## config.mk

```make
export PLATFORM = asap7
export DESIGN_NAME = rc4_keystream_ctrl
export DESIGN_NICKNAME = d
export VERILOG_FILES = /design/src/rtl/rc4_keystream_ctrl.sv
export SDC_FILE = /design/constraint.sdc
export NUM_CORES = 1
export LEC_CHECK = 0
export BUFFER_PORTS_ARGS = -buffer_cell BUFx2_ASAP7_75t_R
export CORE_UTILIZATION = 35
export CORNER = WC
export DETAILED_ROUTE_END_ITERATION = 10
export SLEW_MARGIN = 30
export SYNTH_ARGS = -nofsm -noshare
export SYNTH_HDL_FRONTEND = slang
export SYNTH_SLANG_ARGS = --single-unit
```

## constraint.sdc

```tcl
# times in ps, capacitances in fF
create_clock -name clk -period 897 [get_ports clk]
set_input_delay 89.7 -clock clk [delete_from_list [all_inputs] [get_ports clk]]
set_output_delay 89.7 -clock clk [all_outputs]
set_load 0.5 [all_outputs]
```

## src/rtl/rc4_keystream_ctrl.sv

```systemverilog
// rc4_keystream_ctrl
// Sequencer for an external 256x8 RC4 state array (S-box). After a start pulse
// it fills the array with the identity permutation (INIT, 256 cycles) and runs
// the key schedule (KSA, 512 cycles). It then generates keystream bytes (PRGA,
// 5 cycles per byte) and hands each one downstream with a valid/ready handshake.
// The S-box reads combinationally. On the same edge, a write takes priority over
// a swap, and a swap exchanges S[raddr] and S[waddr].
//
// Ports
//   clk, n_rst              clock (rising edge), async active-low reset
//   start_i                 latch key_i and run INIT+KSA+PRGA (ignored while busy)
//   stop_i                  abort to IDLE (ignored in IDLE)
//   key_i                   key, byte k = key_i[8k+7:8k]
//   ks_ready_i/ks_valid_o   keystream handshake, ks_byte_o = keystream byte
//   busy_o                  sequencer not idle
//   sarr_*                  S-box control/address/data pins, sarr_rdata_i read data
module rc4_keystream_ctrl #(
  parameter int unsigned KEY_BYTES = 5
) (
  input  logic                   clk,
  input  logic                   n_rst,
  input  logic                   start_i,
  input  logic                   stop_i,
  input  logic [8*KEY_BYTES-1:0] key_i,
  input  logic                   ks_ready_i,
  output logic                   ks_valid_o,
  output logic [7:0]             ks_byte_o,
  output logic                   busy_o,
  output logic [7:0]             sarr_waddr_o,
  output logic [7:0]             sarr_wdata_o,
  output logic [7:0]             sarr_raddr_o,
  output logic                   sarr_swap_o,
  output logic                   sarr_renable_o,
  output logic                   sarr_wenable_o,
  input  logic [7:0]             sarr_rdata_i
);

  localparam int unsigned KidxW = (KEY_BYTES > 1) ? $clog2(KEY_BYTES) : 1;

  typedef enum logic [3:0] {
    StIdle,
    StInit,
    StKsaRd,
    StKsaSw,
    StPrgaRi,
    StPrgaRj,
    StPrgaSw,
    StPrgaRk,
    StPrgaOut
  } state_e;

  state_e                   state_q, state_d;
  logic [7:0]               i_q, i_d;
  logic [7:0]               j_q, j_d;
  logic [7:0]               si_q, si_d;
  logic [7:0]               sj_q, sj_d;
  logic [7:0]               ks_byte_q, ks_byte_d;
  logic [KidxW-1:0]         kidx_q, kidx_d;
  logic [8*KEY_BYTES-1:0]   key_q, key_d;
  logic [7:0]               key_byte;

  assign key_byte = key_q[8*kidx_q +: 8];

  always_ff @(posedge clk or negedge n_rst) begin
    if (!n_rst) begin
      state_q   <= StIdle;
      i_q       <= '0;
      j_q       <= '0;
      si_q      <= '0;
      sj_q      <= '0;
      ks_byte_q <= '0;
      kidx_q    <= '0;
      key_q     <= '0;
    end else begin
      state_q   <= state_d;
      i_q       <= i_d;
      j_q       <= j_d;
      si_q      <= si_d;
      sj_q      <= sj_d;
      ks_byte_q <= ks_byte_d;
      kidx_q    <= kidx_d;
      key_q     <= key_d;
    end
  end

  always_comb begin
    state_d        = state_q;
    i_d            = i_q;
    j_d            = j_q;
    si_d           = si_q;
    sj_d           = sj_q;
    ks_byte_d      = ks_byte_q;
    kidx_d         = kidx_q;
    key_d          = key_q;
    ks_valid_o     = 1'b0;
    sarr_waddr_o   = '0;
    sarr_wdata_o   = '0;
    sarr_raddr_o   = '0;
    sarr_swap_o    = 1'b0;
    sarr_renable_o = 1'b0;
    sarr_wenable_o = 1'b0;

    if (stop_i && (state_q != StIdle)) begin
      // Abort: everything quiet this cycle, indices left stale for the next start.
      state_d = StIdle;
    end else begin
      unique case (state_q)
        StIdle: begin
          if (start_i) begin
            key_d   = key_i;
            i_d     = '0;
            kidx_d  = '0;
            state_d = StInit;
          end
        end
        StInit: begin
          sarr_wenable_o = 1'b1;
          sarr_waddr_o   = i_q;
          sarr_wdata_o   = i_q;
          i_d            = i_q + 8'd1;
          if (i_q == 8'hFF) begin
            j_d     = '0;
            state_d = StKsaRd;
          end
        end
        StKsaRd: begin
          sarr_renable_o = 1'b1;
          sarr_raddr_o   = i_q;
          j_d            = j_q + sarr_rdata_i + key_byte;
          state_d        = StKsaSw;
        end
        StKsaSw: begin
          sarr_swap_o  = 1'b1;
          sarr_raddr_o = i_q;
          sarr_waddr_o = j_q;
          kidx_d       = (kidx_q == KidxW'(KEY_BYTES - 1)) ? '0 : kidx_q + 1'b1;
          i_d          = i_q + 8'd1;
          if (i_q == 8'hFF) begin
            j_d     = '0;
            state_d = StPrgaRi;
          end else begin
            state_d = StKsaRd;
          end
        end
        StPrgaRi: begin
          sarr_renable_o = 1'b1;
          sarr_raddr_o   = i_q + 8'd1;
          i_d            = i_q + 8'd1;
          si_d           = sarr_rdata_i;
          j_d            = j_q + sarr_rdata_i;
          state_d        = StPrgaRj;
        end
        StPrgaRj: begin
          sarr_renable_o = 1'b1;
          sarr_raddr_o   = j_q;
          sj_d           = sarr_rdata_i;
          state_d        = StPrgaSw;
        end
        StPrgaSw: begin
          // i == j is a harmless self-swap.
          sarr_swap_o  = 1'b1;
          sarr_raddr_o = i_q;
          sarr_waddr_o = j_q;
          state_d      = StPrgaRk;
        end
        StPrgaRk: begin
          sarr_renable_o = 1'b1;
          sarr_raddr_o   = si_q + sj_q;
          ks_byte_d      = sarr_rdata_i;
          state_d        = StPrgaOut;
        end
        StPrgaOut: begin
          ks_valid_o = 1'b1;
          if (ks_ready_i) begin
            state_d = StPrgaRi;
          end
        end
        default: state_d = StIdle;
      endcase
    end
  end

  assign ks_byte_o = ks_byte_q;
  assign busy_o    = (state_q != StIdle);

endmodule

```

Yosys cells after proc, flatten, opt, wreduce, memory -nomap -nowiden

Cells that the tools add are included.

Output and inout port bits: 37
Flip-flop bits (word level): 87
Bits of input ports: 53
Logic and storage cells: 76

Add/subtract/negate cells: 5
Mux-type cells: 27
Equality and inequality tests: 15
Reduce and logical (&&, ||, !) cells: 19
Bitwise operators: 1
Shifts and indexed selects: 1

Operator list:

| kind                | count |
|---|---|
| $mux 8              | 6 |
| $shiftx 40x7->8     | 1 |
| $pmux 4 s9          | 1 |
| $pmux 8 s2          | 2 |
| $pmux 8 s4          | 1 |
| $add 8x8->8         | 3 |
| $pmux 8 s3          | 1 |
| $eq 4x3->1 const B  | 4 |
| $mux 4              | 4 |
| $reduce_and 3->1    | 5 |
| $mux 3              | 3 |
| $ne 3x3->1 const B  | 3 |
| $add 8x1->8 const B | 1 |
| $eq 4x2->1 const B  | 2 |
| $eq 8x8->1 const B  | 1 |
| $mux 1              | 8 |
| $pmux 3 s2          | 1 |
| $reduce_and 2->1    | 3 |
| $reduce_or 3->1     | 2 |
| $eq 4x1->1 const B  | 1 |
| $eq 4x4->1 const B  | 1 |
| $logic_not 4->1     | 1 |
| $reduce_bool 2->1   | 2 |
| $reduce_bool 4->1   | 1 |
| 9 further kinds     | 10 |

Logic depth before layout (Yosys ltp)

Gate-level depths: netlist of the first run.

Word-level depth: 4
Mapped depth: 17
Mapped depth without buffers: 13

Worst setup path after synthesis of the first run

Ideal clock, no wire load.

Path kind: register to register
From: register kidx_q[1]
To: register j_q[7]
Data required time: 862.5 ps
Buffers on the path: 4
Period minus slack after synthesis: 827.7 ps
Library setup time: 34.5 ps
Path slack: 69.3 ps
Arrival time: 793.2 ps
Stages on the path, launching flop included: 18
Cell sequence: DFFASRHQNx1 BUFx3 BUFx2 BUFx3 BUFx2 NAND2x1 OA211x2 NOR2x1 OA22x2 OR3x1 FAx1 INVx1 FAx1 OA31x2 AO221x1 AO221x1 AND4x1 AO211x2

Cells in the longest elaborated chain, start to end: 3

RTL lines:

| element                | line | RTL |
|---|---|---|
| start, declared        | 58   | `logic [KidxW-1:0] kidx_q, kidx_d;` |
| start signal, assigned | 81   | `kidx_q <= kidx_d;` |
| $shiftx 40x7->8        | 62   | `assign key_byte = key_q[8*kidx_q +: 8];` |
| $add 8x8->8            | 129  | `j_d = j_q + sarr_rdata_i + key_byte;` |
| $pmux 8 s3             | 107  | `unique case (state_q)` |
| end signal, assigned   | 77   | `j_q <= j_d;` |
| end, declared          | 54   | `logic [7:0] j_q, j_d;` |

No other way between the ends.
A chain may end at the register's enable or synchronous reset.

Final worst setup path of the first run

From: register si_q[0]
To: output sarr_raddr_o[6]

Cells in the longest elaborated chain, start to end: 3

RTL lines:

| element                | line | RTL |
|---|---|---|
| start, declared        | 55   | `logic [7:0] si_q, si_d;` |
| start signal, assigned | 78   | `si_q <= si_d;` |
| $add 8x8->8            | 168  | `sarr_raddr_o = si_q + sj_q;` |
| $pmux 8 s4             | 107  |  |
| $mux 8                 | 103  | `if (stop_i && (state_q != StIdle)) begin` |
| end, declared          | 31   | `output logic [7:0] sarr_raddr_o,` |

No other way between the ends.

==> run summary, run 1 <==
M4 wire length: 171 microns
First-pass GRT wire length: 3.15 mm
Yosys cell types: 44
Seq. cell area: 33.0 sq um
Vias in the first global route: 5,891
CTS sink count: 87
Final-report setup violation count: 0
Clk buf depth: 2
Sequential cell area fraction in the yosys report: 36.8%
Avg Synthesized Cell Area: 0.135 sq um
Data required time at the worst endpoint: 807 ps
# rows: 58
Netlist Area Pre-Place: 89.6 sq um
Top cells by area, synth: DFFASRHQNx1 37%, AO21x1 7.9%, NOR2x1 5.2%
Max FO, Critical Path: 3
Fin nets: 881
Max Freq: 1180 MHz
PostCTS Resize Cnt: 0
Simple-gate share of the synthesized area: 20.8%
Clock-pin slew on the worst setup and hold paths: 45 ps
M2 Track Usage GR: 18.5%
Final wirelength: 2.05 mm
Starting Density: 35.9%
Largest family of logic cells by synthesized area: compound AO/OA/AOI/OAI gates
Run status: complete, no violations
DRT iter0 DRCs: 212
Clock root buffer: BUFx4
Routed Antenna Nets: 0
Final hold viol count: 0
Drt drc: 0
Grt M4 use: 2.19%
Pleak: 1020 nW
Pwr dens: 5320 nW/um^2
Reg2Reg Depth: 13
Type of the worst setup path: flop to primary output
Wl on M2: 855 microns
Clk Latency, worst-skew pair: 99 ps
Worst r2r src: kidx_q[1]$_DFFE_PN0P_
Post-synthesis compound-gate area fraction: 27.0%
End of the worst hold path: key_q[12]$_DFFE_PN0P_
Slowest-stage cell, CP: DFFASRHQNx1
Crit end category: primary output
Num CTS Buffers: 9
Cells on Worst Hold Path: 2
# diodes: 0
Hold Crit Class: input port to flop
Gr ovfl total: 0
Max-cap violations: 0
RSZ-0062 raised after global routing: false
Max-slew violations: 0
Placer Congestion: 0.600
M3 wire len: 982 microns
Multi-input logic area: 49.7 sq um
Share of cells above drive strength 1: 35.6%
Drt pass-1 iters: 4
GRT Total Usage: 7.62%
Hold Slack: 14.9 ps
Layout filler cell count: 1,303
Synth area leader: DFFASRHQNx1
CP max stage delay: 115 ps
Die H: 18.0 microns
R2R Setup Slk: 88 ps
Post-DP HPWL: 1.57 mm
Mapped Cells: 666
Max VDD drop: 1.61 mV
Fin crit share: 94.2%
Vias per inst: 7.05
Synthesized flop and latch total: 87
TNS Setup: 0 ps
Clock skew: 9.34 ps
M3 track demand over resource: 14.9%
Die W: 18.0 microns
Hold Path Origin: key_i[12]
Routed vias: 6,642
CTS tree: built
Adder-cell area share of the yosys netlist: 2.77%
Largest net degree at the start of global routing: 53
Least-Margin Pin Slew: 196 ps
Share of the synthesized area in the top cell type: 36.8%
Fin crit period: 845 ps
Critical Path AT: 755 ps
PortBufs: 89
YS warnings: 1
Xor/xnor share of the synthesized area: 4.85%
H-tree depth: 3
Commonest non-fill, non-tap cell in the layout: BUFx2
Critical-path cell list: OR2x2, FAx1, INVx1, MAJx2, MAJx2, INVx1, FAx1, FAx1, XOR2x2, XNOR2x2, OA222x2, AO21x1, INVx1, BUFx2
R2r endpoint: j_q[7]$_DFFE_PN0P_
Most used routing layer: M2
Core Area: 249 sq um
WL/cell: 2.18 microns
Worst setup SP type: flop
Die area: 324 sq um
Post-CTS setup buffers: 0
IO Count: 90
Max_slew headroom: 38.8%
Commonest non-fill, non-tap cells in the layout: 96 x BUFx2, 87 x DFFASRHQNx1, 87 x TIEHIx1, 80 x AO21x1, 73 x INVx1
Area growth syn-to-layout: 15.6%
power by group:
part / switching, mW / internal (mW) / leakage [nW]
Combinational: 0.154 / 0.175 / 790
Sequential: 0.0354 / 0.128 / 204
Clock: 0.0355 / 0.0213 / 29.5
synthesized netlist by cell type (all sizes together):
| cell | instances |
|---|---|
| AND2 | 39 |
| NOR3 | 3 |
| NOR2 | 53 |
| AOI21 | 5 |
| AND4 | 4 |
| AO32 | 4 |
| XNOR2 | 23 |
| AO21 | 81 |
| OR5 | 2 |
| OA222 | 9 |
| OA211 | 25 |
| INV | 75 |
| MAJ | 8 |
| OA31 | 2 |
| FA | 7 |
| OR2 | 13 |
| OAI22 | 2 |
| NAND2 | 53 |
| OAI21 | 14 |
| TIEHI | 1 |
| AO222 | 1 |
| AO31 | 4 |
| AO211 | 5 |
| OR3 | 13 |
| OR4 | 9 |
| AND3 | 17 |
| BUF | 45 |
| AO33 | 1 |
| AO221 | 11 |
| XOR2 | 4 |
| AOI211 | 1 |
| DFFASRHQN | 87 |
| AO22 | 3 |
| OA22 | 3 |
| OA21 | 35 |
| AOI221 | 1 |
| AOI22 | 3 |
worst max-delay path, delay by kind of cell (launching register included):
kind	cells	cell delay (ps)
flops	1	115
fa+ha+maj	5	231
simple gates	1	50
buf+inv	4	84
xor+xnor	2	100
compound gates	2	77
worst max-delay path by stage:
stage	from	to	depth (start not counted)
4_1_cts	si_q[0]$_DFFE_PN0P_	sarr_raddr_o[6]	14
2_1_floorplan	kidx_q[1]$_DFFE_PN0P_	j_q[7]$_DFFE_PN0P_	17
6_report	si_q[0]$_DFFE_PN0P_	sarr_raddr_o[6]	14
3_3_place_gp	kidx_q[1]$_DFFE_PN0P_	j_q[7]$_DFFE_PN0P_	13
5_1_grt	si_q[0]$_DFFE_PN0P_	sarr_raddr_o[6]	14
3_5_place_dp	kidx_q[1]$_DFFE_PN0P_	j_q[7]$_DFFE_PN0P_	13
metal layers:
layer | vias up | part of all wire, %
M7 | - | 0
M6 | 0 | 0
M5 | 0 | 2.0
M4 | 44 | 8.3
M3 | 357 | 48
M2 | 3758 | 42
M1 | 2483 | -
layout make-up:
type                            instances  area share, %
Clock buffer                           10           1.08
Timing Repair Buffer                  103           8.15
Clock inverter                          6          0.788
Multi-Input combinational cell        458           48.0
Tie cell                               87           3.67
Sequential cell                        87           31.8
Tap cell                              116           3.27
Inverter                               75           3.22
state kept, by name, indices dropped and copies added, names as in the netlist:
| register | flops |
|---|---|
| j_q | 8 |
| key_q | 40 |
| sj_q | 8 |
| state_q | 4 |
| si_q | 8 |
| kidx_q | 3 |
| i_q | 8 |
| ks_byte_o | 8 |
timing repair:
action | 4_1_cts | 5_1_grt
endpoints found under the hold margin | 1 | 1
hold buffers | 1 | 2
setup endpoints to repair | 0 | 0
per-stage QoR:
step | util [%] | worst slack [ps] | cells | instance area, sq um | total power [mW]
2_1_floorplan | - | 69.3 | 752 | 93.4 | 0.456
3_3_place_gp | 40.2 | 99.6 | 919 | 100 | 0.492
3_5_place_dp | 40.4 | 88.7 | 921 | 101 | 0.496
4_1_cts | 41.2 | 49.3 | 938 | 103 | 0.552
5_1_grt | 41.5 | 18.8 | 942 | 104 | 0.575
6_report | 41.5 | 52.4 | 942 | 104 | 0.551
logic make-up after synthesis:
group,after synthesis
AOI/OAI and AO/OA,210
xor gates and xnor gates,27
adders and majority gates,15
buffers and inverters,120
DFF,87
other,1
and+or+nand+nor,206
(Power assumes the default switching activity.)
==> run 2: changes to the inputs <==
--- a/config.mk
+++ b/config.mk
@@ -5,6 +5,7 @@
 export SDC_FILE = /design/constraint.sdc
 export NUM_CORES = 1
 export LEC_CHECK = 0
+export ABC_AREA = 1
 export BUFFER_PORTS_ARGS = -buffer_cell BUFx2_ASAP7_75t_R
 export CORE_UTILIZATION = 35
 export CORNER = WC
==> run 2 against run 1 <==
Non-clock buffer count is 1 higher. Flip-flop and latch count did not move. Area after synthesis up 0.11%. Combinational power grew 11%. Cell count up 6.3%. Utilization up 0.60 points. Clock power decreased by 12%. Clock skew fell by 2.6 ps. Sequential power is 4% lower. Die area increased by 0.10%. Maximum frequency is 6.6% higher. First-iteration DRC count down 22%. Largest power group unchanged. Highest routed layer is now M6.
==> run summary, run 2 <==
Run status: complete, no violations
CTS sink count: 87
Fin cells: 1,001
Type of the worst setup path: flop to primary output
Final wirelength: 1.90 mm
Adder-cell area share of the yosys netlist: 1.59%
RSZ-0062 raised after global routing: false
# diodes: 0
Clock root buffer: BUFx4
H-tree depth: 3
Fin nets: 940
Max VDD drop: 1.52 mV
Synthesized flop and latch total: 87
Final std cell area, no fill: 105 sq um
Clk Latency, worst-skew pair: 98 ps
Reg2Reg Depth: 15
IO Count: 90
Xor/xnor share of the synthesized area: 4.49%
PostCTS Resize Cnt: 0
Fin crit share: 88.3%
Pwr dens: 5460 nW/um^2
Max FFs per register: 40
Top cells by area, synth: DFFASRHQNx1 37%, NOR2x1 9.8%, AO21x1 9.7%
Post-synthesis compound-gate area fraction: 25.4%
Share of cells above drive strength 1: 25.2%
Clock-pin slew on the worst setup and hold paths: 42 ps
Pleak: 1050 nW
Core Area: 249 sq um
Vias per inst: 6.42
Yosys cell types: 40
Avg Synthesized Cell Area: 0.128 sq um
Post-CTS setup buffers: 0
Post-synth top cells: 111 x INVx1, 100 x NOR2x1, 99 x AO21x1, 87 x DFFASRHQNx1, 52 x NAND2x1
Sequential cell area fraction in the yosys report: 36.8%
Commonest non-fill, non-tap cell in the layout: INVx1
Tot Pwr: 0.574 mW
Biggest register: key_q
Fin crit period: 792 ps
Die W: 18.0 microns
Final-report setup violation count: 0
Drt pass-1 iters: 2
Netlist Area Pre-Place: 89.7 sq um
Cell with the most instances after synthesis: INVx1
DRT iter0 DRCs: 165
DP Worst Slack: 118 ps
Largest net degree at the start of global routing: 58
CTS tree: built
Max-slew violations: 0
Clk buf depth: 2
Final core occ: 42.1%
Num CTS Buffers: 9
Synth area leader: DFFASRHQNx1
Commonest non-fill, non-tap cells in the layout: 111 x INVx1, 100 x NOR2x1, 99 x AO21x1, 93 x BUFx2
TNS Setup: 0 ps
Max FO, Critical Path: 3
Data required time at the worst endpoint: 807 ps
R2r endpoint: j_q[5]$_DFFE_PN0P_
Placer Congestion: 0.566
Share of the synthesized area in the top cell type: 36.8%
PortBufs: 89
Max Freq: 1260 MHz
Critical Path AT: 702 ps
Die H: 18.0 microns
First-pass GRT wire length: 3.02 mm
Hold Slack: 7.40 ps
Post-Place Cells: 981
Hold Crit Class: input port to async pin
Dpl cell area: 103 sq um
Starting Density: 36.0%
Worst setup SP type: flop
WL/cell: 1.90 microns
Max_slew headroom: 42.6%
Main synth FF type: DFFASRHQNx1
YS warnings: 1
Largest family of logic cells by synthesized area: compound AO/OA/AOI/OAI gates
Post-DP HPWL: 1.53 mm
R2R Setup Slk: 115 ps
Area growth syn-to-layout: 17.1%
Worst r2r src: kidx_q[0]$_DFFE_PN0P_
# rows: 58
Mapped Cells: 701
Async S/R FF share, synth: 100%
Crit end category: primary output
Least-Margin Pin Slew: 184 ps
Final WS setup: 105 ps
Max-cap violations: 0
Clock skew: 6.72 ps
GRT Total Usage: 7.22%
Die area: 324 sq um
Drt drc: 0
Final hold viol count: 0
Vias in the first global route: 5,986
Gr ovfl total: 0
Simple-gate share of the synthesized area: 23.3%
Routed vias: 6,431
Routed Antenna Nets: 0
[run 2: changes by cell type in the layout (fill, tap and decap cells not counted), sizes merged, moves of 10 or more]
cell	before	now
AND2	39	29
AO21	81	99
AO22	3	17
AO221	11	1
AOI21	5	27
AOI22	3	14
INV	80	125
NOR2	53	105
OA21	35	20
OA211	25	3
XNOR2	23	9
XOR2	4	16
[run 2: layout make-up]
type,count,area [sq um]
well taps,116,3.38
clock inverters,5,0.408
tie cells,87,3.81
clock buffers,11,1.06
multi-input cells,471,49.1
inverters,120,5.41
repair buffers,104,8.86
flip-flops and latches,87,33.0
fillers,1376,144
[run 2: timing repair]
item,in CTS,in global routing
setup endpoints to repair,0,0
hold buffers,0,2
hold endpoints to repair,0,5
[run 2: how the worst max path moves through the flow]
stage                                      from            endpoint  cells past startpoint
after floorplan           kidx_q[0]$_DFFE_PN0P_  j_q[5]$_DFFE_PN0P_                     15
final                       si_q[0]$_DFFE_PN0P_     sarr_raddr_o[7]                     13
after global placement    kidx_q[0]$_DFFE_PN0P_  j_q[5]$_DFFE_PN0P_                     15
after detailed placement  kidx_q[0]$_DFFE_PN0P_  j_q[5]$_DFFE_PN0P_                     15
after CTS                   si_q[0]$_DFFE_PN0P_     sarr_raddr_o[7]                     13
after global routing      kidx_q[0]$_DFFE_PN0P_  j_q[5]$_DFFE_PN0P_                     15
[run 2: critical path, stage by stage, from the launching register on]
cell,delay [ps]
DFFASRHQNx1,100
INVx1,27
NAND2x1,32
FAx1,50
AO22x1,51
OA22x2,42
FAx1,50
INVx1,32
AO22x1,44
OA22x2,39
XOR2x2,53
NOR2x1,16
OA21x2,40
BUFx2,28
[run 2: cells by family (layout without fill, tap and decap cells)]
group                      count (synthesis)  after routing
and+or+nand+nor                          223            223
AOI/OAI and AO/OA                        216            216
buffers and inverters                    142            240
DFF                                       87             87
xor gates and xnor gates                  25             25
adders and majority gates                  7              7
other                                      1             87
[run 2: per-layer routing]
metal  routed length [microns]  GRT usage, %
M5                          46          1.60
M3                         934          14.6
M6                           1             0
M2                         764          16.9
M4                         156          2.18
M7                           0             0
[run 2: where the power goes]
| group | internal, mW | switching (mW) |
|---|---|---|
| registers | 0.125 | 0.0315 |
| clock network | 0.0180 | 0.0318 |
| logic | 0.157 | 0.209 |
==> run 3: changes to the inputs <==
--- a/config.mk
+++ b/config.mk
@@ -7,6 +7,7 @@
 export LEC_CHECK = 0
 export ABC_AREA = 1
 export BUFFER_PORTS_ARGS = -buffer_cell BUFx2_ASAP7_75t_R
+export CORE_ASPECT_RATIO = 1.5
 export CORE_UTILIZATION = 35
 export CORNER = WC
 export DETAILED_ROUTE_END_ITERATION = 10
==> run 3 against run 2 <==
Flip-flop and latch count is the same. Final area grew 0.53%. Maximum frequency shrank 0.85%. Register-to-register slack is essentially flat. Power grew 0.31%. First-iteration DRC count shrank 5.5%. Combinational power is essentially flat. Sequential power is essentially flat. Wire length grew 6.1%. Clock skew grew 1.9 ps. Utilization shrank 0.37 points. Critical path type unchanged. Critical endpoint unchanged. Largest cell class unchanged. Highest routed layer is now M5.
==> run summary, run 3 (synthesized netlist as in run 2, its figures left out) <==
Critical Path AT: 709 ps
Die W: 15.1 microns
Num CTS Buffers: 9
CTS sink count: 87
Wl on M2: 684 microns
CTS tree: built
Clk buf depth: 2
Crit end category: primary output
Clk pwr share: 8.4%
Largest net degree at the start of global routing: 36
DRT iter0 DRCs: 156
Critical-path cell list: INVx1, NAND2x1, FAx1, OA21x2, OA22x2, FAx1, INVx1, AO22x1, OA22x2, XOR2x2, NOR2x1, OA21x2, BUFx2
Slowest-stage cell, CP: DFFASRHQNx1
TNS Setup: 0 ps
Final core occ: 41.7%
Clock-pin slew on the worst setup and hold paths: 40 ps
Max_slew headroom: 39.6%
Hold Crit Class: input port to async pin
Routed vias: 6,231
Core Area: 253 sq um
Sw Ratio: 47.4%
Net Switching: 0.272 mW
Final hold viol count: 0
Fin crit share: 89.1%
Final wirelength: 2.02 mm
Routed Antenna Nets: 0
Starting Density: 35.5%
DP Worst Slack: 113 ps
Logic pwr share: 64.2%
Fin nets: 939
First-pass GRT wire length: 3.16 mm
Drt drc: 0
Gr ovfl total: 0
Clock root buffer: BUFx4
Data required time at the worst endpoint: 807 ps
Pwr dens: 5450 nW/um^2
Clock skew: 8.65 ps
Layout filler cell count: 1,348
Worst setup SP type: flop
H-tree depth: 3
Vias in the first global route: 6,108
Max-slew violations: 0
Type of the worst setup path: flop to primary output
# diodes: 0
Tot Pwr: 0.575 mW
Post-DP HPWL: 1.67 mm
Share of cells above drive strength 1: 24.9%
Max VDD drop: 1.27 mV
PortBufs: 89
Die H: 21.6 microns
Clk Latency, worst-skew pair: 97 ps
M4 wire length: 128 microns
P_int: 0.302 mW
CP max stage delay: 98 ps
Max Freq: 1250 MHz
Die area: 326 sq um
Biggest register: key_q
Max FO, Critical Path: 3
Sequential Power Share: 27.4%
M3 wire len: 1.14 mm
Pleak: 1040 nW
Vias per inst: 6.08
WL/cell: 1.97 microns
Max FFs per register: 40
Final-report setup violation count: 0
Uppermost layer routed: M5
Commonest non-fill, non-tap cell in the layout: INVx1
Fin crit period: 799 ps
Final WS setup: 98.0 ps
Run status: complete, no violations
Post-CTS setup buffers: 0
Least-Margin Pin Slew: 193 ps
RSZ-0062 raised after global routing: false
GRT Total Usage: 7.80%
Drt pass-1 iters: 3
# rows: 72
Commonest non-fill, non-tap cells in the layout: 111 x INVx1, 100 x NOR2x1, 99 x AO21x1, 93 x BUFx2
Max-cap violations: 0
Area growth syn-to-layout: 17.8%
Placer Congestion: 0.594
IO Count: 90
[run 3: cell count changes in the layout (fill, tap and decap cells not counted)]
cell | before | now
INVx3 | 3 | 0
BUFx3 | 4 | 3
INVx5 | 1 | 0
BUFx6f | 1 | 0
BUFx4f | 2 | 3
BUFx8 | 0 | 1
[run 3: power groups by stage]
| stage | Sequential, mW | Combinational [mW] | Clock, mW |
|---|---|---|---|
| after floorplan | 0.151 | 0.330 | 0 |
| after global placement | 0.160 | 0.364 | 0 |
| after detailed placement | 0.160 | 0.371 | 0 |
| after CTS | 0.158 | 0.372 | 0.0492 |
| after global routing | 0.161 | 0.391 | 0.0518 |
| final | 0.158 | 0.369 | 0.0481 |
[run 3: worst paths after layout]
kind                                       start                  endpoint  slack, ps  cells after the start
min in group clk                       key_i[33]     key_q[33]$_DFFE_PN0P_         18                      2
min reg2reg                  si_q[7]$_DFFE_PN0P_       si_q[7]$_DFFE_PN0P_        107                      2
max                          sj_q[0]$_DFFE_PN0P_           sarr_raddr_o[7]         98                     13
max reg2reg                kidx_q[0]$_DFFE_PN0P_        j_q[5]$_DFFE_PN0P_        113                     15
min                                        n_rst  ks_byte_o[5]$_DFFE_PN0P_         14                      2
max in group asynchronous                  n_rst    state_q[2]$_DFFE_PN0P_        744                      3
[run 3: area by class of cell]
class	count	area [sq um]	area share, %
sequential	87	33.0	31.2
multi-input combinational	471	49.1	46.5
clock inverter	1	0.0875	0.0828
tap	144	4.20	3.98
tie	87	3.81	3.60
inverter	120	5.41	5.12
timing repair buffer	103	8.75	8.28
clock buffer	12	1.24	1.17
[run 3: metal layers]
metal / track usage (%) / vias to the layer above
M4: 2.04 / 52
M3: 17.9 / 231
M7: 0 / -
M5: 2.59 / 0
M1: - / 2517
M6: 0 / 0
M2: 15.2 / 3431
[run 3: per-stage QoR]
stage	instance area (sq um)	hold slack [ps]	instances
3_5_place_dp	104	97.4	1011
2_1_floorplan	93.5	61.5	787
6_report	106	14.0	1025
4_1_cts	106	10.8	1025
3_3_place_gp	102	108	1001
5_1_grt	106	7.35	1025
[run 3: what timing repair did]
action | CTS | global route
hold buffers | 1 | 0
hold endpoints to repair | 8 | 0
endpoints found under the setup margin | 0 | 0
resized for setup | 0 | 0
[run 3: critical path, delay by kind of cell, from the launching register on]
kind                     cells  cell delay, ps
flip-flops                   1              98
AO/OA/AOI/OAI                5             216
buffers and inverters        3              89
AND/OR/NAND/NOR              2              46
XOR/XNOR                     1              49
adder cells (fa/ha/maj)      2             111
